<file path="src/rtl/hazard_controller.sv">
// hazard_controller: stall, flush and forwarding control for the five-stage
// MIPS pipeline. A shadow pipeline (E, M, W) mirrors the register-write and
// load flags of the instructions downstream of decode. Every hazard output is
// derived combinationally from that shadow state and the decode fields.
// Saturating stall/flush counters are provided for performance debug.
//
// Handshake: none. D fields are sampled on every rising edge. When stall is
// high the upstream F/D register is expected to hold, so the same D fields
// are presented again in the following cycle.
module hazard_controller #(
    parameter int CNT_W = 32
) (
    input  logic             clk_i,
    input  logic             rst_i,
    input  logic [4:0]       rs_id5,
    input  logic [4:0]       rt_id5,
    input  logic             uses_rs_id,
    input  logic             uses_rt_id,
    input  logic             branch_id,
    input  logic             zero_id,
    input  logic             wreg_id,
    input  logic             load_id,
    input  logic [4:0]       dst_id5,
    output logic             stall_f_o,
    output logic             stall_d_o,
    output logic             flush_d_o,
    output logic             flush_e_o,
    output logic             forward_rd1_od,
    output logic             forward_rd2_od,
    output logic [1:0]       forward_a_oe2,
    output logic [1:0]       forward_b_oe2,
    output logic [CNT_W-1:0] stall_cnt_o,
    output logic [CNT_W-1:0] flush_cnt_o
);

    // A register read matches a slot only if it is not $0 and the slot holds
    // a valid instruction that writes that register.
    function automatic logic f_match(input logic [4:0] x, input logic v,
                                     input logic wr, input logic [4:0] dst);
        return (x != 5'd0) && v && wr && (dst == x);
    endfunction

    // D slot state
    logic             r_d_bubble;

    // E slot: source fields are kept because EX forwarding is based on them
    logic             r_e_valid;
    logic             r_e_wreg;
    logic             r_e_load;
    logic [4:0]       r_e_dst;
    logic [4:0]       r_e_rs;
    logic [4:0]       r_e_rt;

    // M slot: only the producer-side fields are consumed downstream
    logic             r_m_valid;
    logic             r_m_wreg;
    logic             r_m_load;
    logic [4:0]       r_m_dst;

    // W slot: a load's data arrives via WB, so the load flag is not needed here
    logic             r_w_valid;
    logic             r_w_wreg;
    logic [4:0]       r_w_dst;

    logic [CNT_W-1:0] r_stall_cnt;
    logic [CNT_W-1:0] r_flush_cnt;

    logic             w_dv;
    logic             w_rs_e;
    logic             w_rt_e;
    logic             w_rs_m;
    logic             w_rt_m;
    logic             w_lwstall;
    logic             w_brstall;
    logic             w_stall;
    logic             w_flush_d;
    logic             w_ea_m;
    logic             w_ea_w;
    logic             w_eb_m;
    logic             w_eb_w;

    assign w_dv   = ~r_d_bubble;

    assign w_rs_e = f_match(rs_id5, r_e_valid, r_e_wreg, r_e_dst);
    assign w_rt_e = f_match(rt_id5, r_e_valid, r_e_wreg, r_e_dst);
    assign w_rs_m = f_match(rs_id5, r_m_valid, r_m_wreg, r_m_dst);
    assign w_rt_m = f_match(rt_id5, r_m_valid, r_m_wreg, r_m_dst);

    // Load in E feeding the instruction in D: one bubble before WB can forward
    assign w_lwstall = w_dv & r_e_load & ((uses_rs_id & w_rs_e) | (uses_rt_id & w_rt_e));

    // The decode comparator needs operands now: wait for E producers and for
    // loads still in M (their data is not available until WB)
    assign w_brstall = w_dv & branch_id &
                       (w_rs_e | w_rt_e | (w_rs_m & r_m_load) | (w_rt_m & r_m_load));

    assign w_stall   = w_lwstall | w_brstall;
    // A stalled branch must not flush; it re-evaluates after the stall clears
    assign w_flush_d = w_dv & branch_id & zero_id & ~w_stall;

    assign stall_f_o = w_stall;
    assign stall_d_o = w_stall;
    assign flush_e_o = w_stall;
    assign flush_d_o = w_flush_d;

    // Decode-stage forwarding only from a non-load ALU result in MEM
    assign forward_rd1_od = w_dv & w_rs_m & ~r_m_load;
    assign forward_rd2_od = w_dv & w_rt_m & ~r_m_load;

    assign w_ea_m = f_match(r_e_rs, r_m_valid, r_m_wreg, r_m_dst) & ~r_m_load;
    assign w_ea_w = f_match(r_e_rs, r_w_valid, r_w_wreg, r_w_dst);
    assign w_eb_m = f_match(r_e_rt, r_m_valid, r_m_wreg, r_m_dst) & ~r_m_load;
    assign w_eb_w = f_match(r_e_rt, r_w_valid, r_w_wreg, r_w_dst);

    // EX operand selects: MEM (youngest) wins over WB
    assign forward_a_oe2 = w_ea_m ? 2'b10 : (w_ea_w ? 2'b01 : 2'b00);
    assign forward_b_oe2 = w_eb_m ? 2'b10 : (w_eb_w ? 2'b01 : 2'b00);

    assign stall_cnt_o = r_stall_cnt;
    assign flush_cnt_o = r_flush_cnt;

    // Advance the shadow pipeline; a stall or masked D slot injects a bubble into E
    always_ff @(posedge clk_i or posedge rst_i) begin
        if (rst_i) begin
            r_d_bubble <= 1'b1;
            r_e_valid  <= 1'b0;
            r_e_wreg   <= 1'b0;
            r_e_load   <= 1'b0;
            r_e_dst    <= 5'd0;
            r_e_rs     <= 5'd0;
            r_e_rt     <= 5'd0;
            r_m_valid  <= 1'b0;
            r_m_wreg   <= 1'b0;
            r_m_load   <= 1'b0;
            r_m_dst    <= 5'd0;
            r_w_valid  <= 1'b0;
            r_w_wreg   <= 1'b0;
            r_w_dst    <= 5'd0;
        end else begin
            r_w_valid <= r_m_valid;
            r_w_wreg  <= r_m_wreg;
            r_w_dst   <= r_m_dst;

            r_m_valid <= r_e_valid;
            r_m_wreg  <= r_e_wreg;
            r_m_load  <= r_e_load;
            r_m_dst   <= r_e_dst;

            r_e_dst   <= dst_id5;
            r_e_rs    <= rs_id5;
            r_e_rt    <= rt_id5;
            if (w_dv && !w_stall) begin
                r_e_valid <= 1'b1;
                r_e_wreg  <= wreg_id;
                r_e_load  <= load_id;
            end else begin
                r_e_valid <= 1'b0;
                r_e_wreg  <= 1'b0;
                r_e_load  <= 1'b0;
            end

            if (!w_stall) begin
                r_d_bubble <= w_flush_d;
            end
        end
    end

    // Saturating performance counters: never wrap past all-ones
    always_ff @(posedge clk_i or posedge rst_i) begin
        if (rst_i) begin
            r_stall_cnt <= '0;
            r_flush_cnt <= '0;
        end else begin
            if (w_stall && (r_stall_cnt != '1)) begin
                r_stall_cnt <= r_stall_cnt + CNT_W'(1);
            end
            if (w_flush_d && (r_flush_cnt != '1)) begin
                r_flush_cnt <= r_flush_cnt + CNT_W'(1);
            end
        end
    end

endmodule

</file>
<file path="config.mk">
export PLATFORM = ihp-sg13g2
export DESIGN_NAME = hazard_controller
export DESIGN_NICKNAME = d
export VERILOG_FILES = /design/src/rtl/hazard_controller.sv
export SDC_FILE = /design/constraint.sdc
export NUM_CORES = 1
export LEC_CHECK = 0
export BUFFER_PORTS_ARGS = -buffer_cell sg13g2_buf_1
export CORE_MARGIN = 22
export CORE_UTILIZATION = 55
export CTS_CLUSTER_SIZE = 6
export DETAILED_ROUTE_END_ITERATION = 10
export HOLD_SLACK_MARGIN = 0.02
export PLACE_DENSITY = 0.78
export SETUP_SLACK_MARGIN = 0.15
export SLEW_MARGIN = 20
export SYNTH_ARGS = -nofsm -noshare
export SYNTH_HDL_FRONTEND = slang
export SYNTH_SLANG_ARGS = --single-unit
</file>
<file path="constraint.sdc">
create_clock -name clk_i -period 2.75 [get_ports clk_i]
set_input_delay 0.275 -clock clk_i [delete_from_list [all_inputs] [get_ports clk_i]]
set_output_delay 0.275 -clock clk_i [all_outputs]
set_load 0.1 [all_outputs]
</file>
==> results.json <==
{
  "status": "finished with violations",
  "violations": "fanout limit",
  "routabilityCongestion": 0.545,
  "dr_total_vias": 3451,
  "synthTopCellsByCount": "98 x dfrbpq_1, 58 x xnor2_1, 31 x nand2_1, 31 x xor2_1",
  "cp_max_fo": 5,
  "hold_violations": 0,
  "wirelength_um": 15600,
  "via_per_inst": 6.15,
  "start_kind": "register",
  "fanout_violations": 1,
  "area_growth_pct": 14.3,
  "setup_tns_ps": 0,
  "ctsResizeCount": 0,
  "antenna_found_initial": 0,
  "n_tap_cell": 0,
  "hpwl_um": 12300,
  "critPathKind": "reg2out",
  "port_buffers": 96,
  "first_pass_iters": 4,
  "fin_crit_sh": 0.833,
  "syn_nets": 446,
  "ys_warn_count": 1,
  "post-route-min-period_ps": 2290,
  "final_util": 0.646,
  "start_util": 0.565,
  "cp.required_ps": 2480,
  "ys_types": 32,
  "gr-total-overflow": 0,
  "root_buffer": "buf_4",
  "fmax_mhz": 437,
  "max-clock-path-buffers": 2,
  "tightestPinTransition_ps": 447,
  "tritoncts": "built",
  "critPathCaptureType": "output pin",
  "powerDensity_nw_per_um2": 331,
  "drt_iter0_drc": 232,
  "diodes": 0,
  "drv_slew": 0,
  "grt_pass1_wl_um": 24800,
  "multi_input_comb_area_um2": 3320,
  "final_cells": 561,
  "ff_latch_area_um2": 4800,
  "drc": 0,
  "maxSlewHeadroom": 0.822,
  "seq_area_frac_synth": 0.569,
  "slowest_stage": "buf_1",
  "synth_seq_cells": 98,
  "track_usage": 0.0770,
  "fin_nets": 572,
  "leakagePower_nw": 377,
  "fillerInstances": 736,
  "rows": 32,
  "rsz0062_at_grt": "false",
  "p_total_mw": 3.19,
  "clk_latency_ps": 330,
  "setup_viol": 0,
  "slowest_delay_ps": 430,
  "yosys.area.top_type": "dfrbpq_1",
  "antenna_left": 0,
  "yosys-top-cells-area": "dfrbpq_1 57%, xnor2_1 10%, xor2_1 5.3%",
  "die_x_um": 168,
  "htreeDepth": 4,
  "crit_family": "compound AO/OA/AOI/OAI gates",
  "syn-cell-area_um2": 8440,
  "io_pins": 97,
  "synth_flop_cell": "dfrbpq_1",
  "clock_skew_ps": 3.79,
  "tritoncts.num_buffers": 17,
  "netlist_instances": 423,
  "clkTransAtPathRegs_ps": 40,
  "crit_buf_inv": 1,
  "cp_data_arrival_time_ps": 2020,
  "die_area_um2": 28200,
  "core_um2": 14900,
  "drive_gt1_frac": 0.0499,
  "first_global_vias": 3578,
  "cts_sinks": 98,
  "avgSynthCellArea_um2": 19.9,
  "grt_max_degree": 17,
  "cap_violations": 0,
  "dp.cells": 527,
  "path_cells": "xor2_1 -> nor4_1 -> a22oi_1 -> nand2b_1 -> a221oi_1 -> buf_1",
  "synth_top_area_frac": 0.569,
  "wl_per_cell_um": 27.8,
  "hold_class": "in2reg",
  "irDropWorstVdd_uv": 3910,
  "synth_most_common_cell": "dfrbpq_1",
  "die_h_um": 168
}
==> final cells by class <==
cell class                      count  area share
Clock inverter                     14     0.00791
Inverter                           22      0.0124
Sequential cell                    98       0.498
Timing Repair Buffer              125      0.0969
Multi-Input combinational cell    285       0.344
Clock buffer                       17      0.0407
==> placed cells by master, fill, tap and decap left out, types with 18 or more instances in the layout <==
cell / netlist / final
buf_1: 8 / 122
nand2_1: 31 / 31
inv_1: 22 / 36
xnor2_1: 58 / 58
dfrbpq_1: 98 / 98
nand3_1: 25 / 25
xor2_1: 31 / 31
nand4_1: 25 / 25
nor4_1: 18 / 18
==> routing by layer <==
metal	GRT usage	wire, um
Metal5	0	53
Metal4	0.00144	305
Metal3	0.110	6280
Metal2	0.209	8970
==> report_power, final <==
group          total [mW]  internal [mW]  switching, mW
logic               0.345         0.0747          0.270
clock network       0.808          0.454          0.354
registers            2.04           1.98         0.0557
total                3.19           2.51          0.679
==> final timing paths <==
kind | startpoint | endpoint | slack, ps | depth (start not counted)
min in group asynchronous | rst_i | stall_cnt_o[3] | 300 | 2
worst max-delay path | r_m_dst[2] | stall_d_o | 460 | 6
max in group asynchronous | rst_i | r_m_dst[1] | 1700 | 5
worst min register to register | r_e_valid | r_m_valid | 210 | 0
worst min-delay path | dst_id5[1] | r_e_dst[1] | 40 | 1
worst max register to register | r_m_dst[2] | stall_cnt_o[14] | 650 | 9
==> flip-flops by register name (all words and copies together) (netlist names) <==
| register | cells |
|---|---|
| flush_cnt_o | 32 |
| stall_cnt_o | 32 |
| r_e_dst | 5 |
| r_e_rs | 5 |
| r_e_rt | 5 |
| r_m_dst | 5 |
| r_w_dst | 5 |
| r_d_bubble | 1 |
| r_e_load | 1 |
| r_e_valid | 1 |
| r_e_wreg | 1 |
| r_m_load | 1 |
| r_m_valid | 1 |
| r_m_wreg | 1 |
| r_w_valid | 1 |
| r_w_wreg | 1 |
==> metrics by stage <==
| step | area [um2] | hold slack, ps | worst slack [ps] |
|---|---|---|---|
| 4_1_cts | 9620 | 32.5 | 420 |
| 3_5_place_dp | 9120 | 199 | 529 |
| 3_3_place_gp | 9120 | 197 | 641 |
| 5_1_grt | 9640 | 21.8 | 230 |
| 2_1_floorplan | 8440 | 193 | 579 |
| 6_report | 9640 | 36.5 | 460 |
==> worst register-to-register path: cells and delay by family, from the launching register on <==
family | cells | stage delay, ps
AOI/OAI and AO/OA | 2 | 480
xor gates and xnor gates | 2 | 240
DFF | 1 | 270
buffers and inverters | 2 | 430
and+or+nand+nor | 3 | 560
==> cell families (layout without fill, tap and decap cells) <==
logic type	after synthesis	in the layout	synth area share
AND/OR/NAND/NOR	177	177	0.208
multiplexers	7	7	0.0153
flip-flops	98	98	0.569
buffers and inverters	40	178	0.0379
AO/OA/AOI/OAI	12	12	0.0170
XOR/XNOR	89	89	0.153
==> what timing repair did <==
item,in CTS,in global routing
setup buffers,0,0
hold buffers,2,1
hold endpoints to repair,2,1
(Power assumes the default switching activity.)
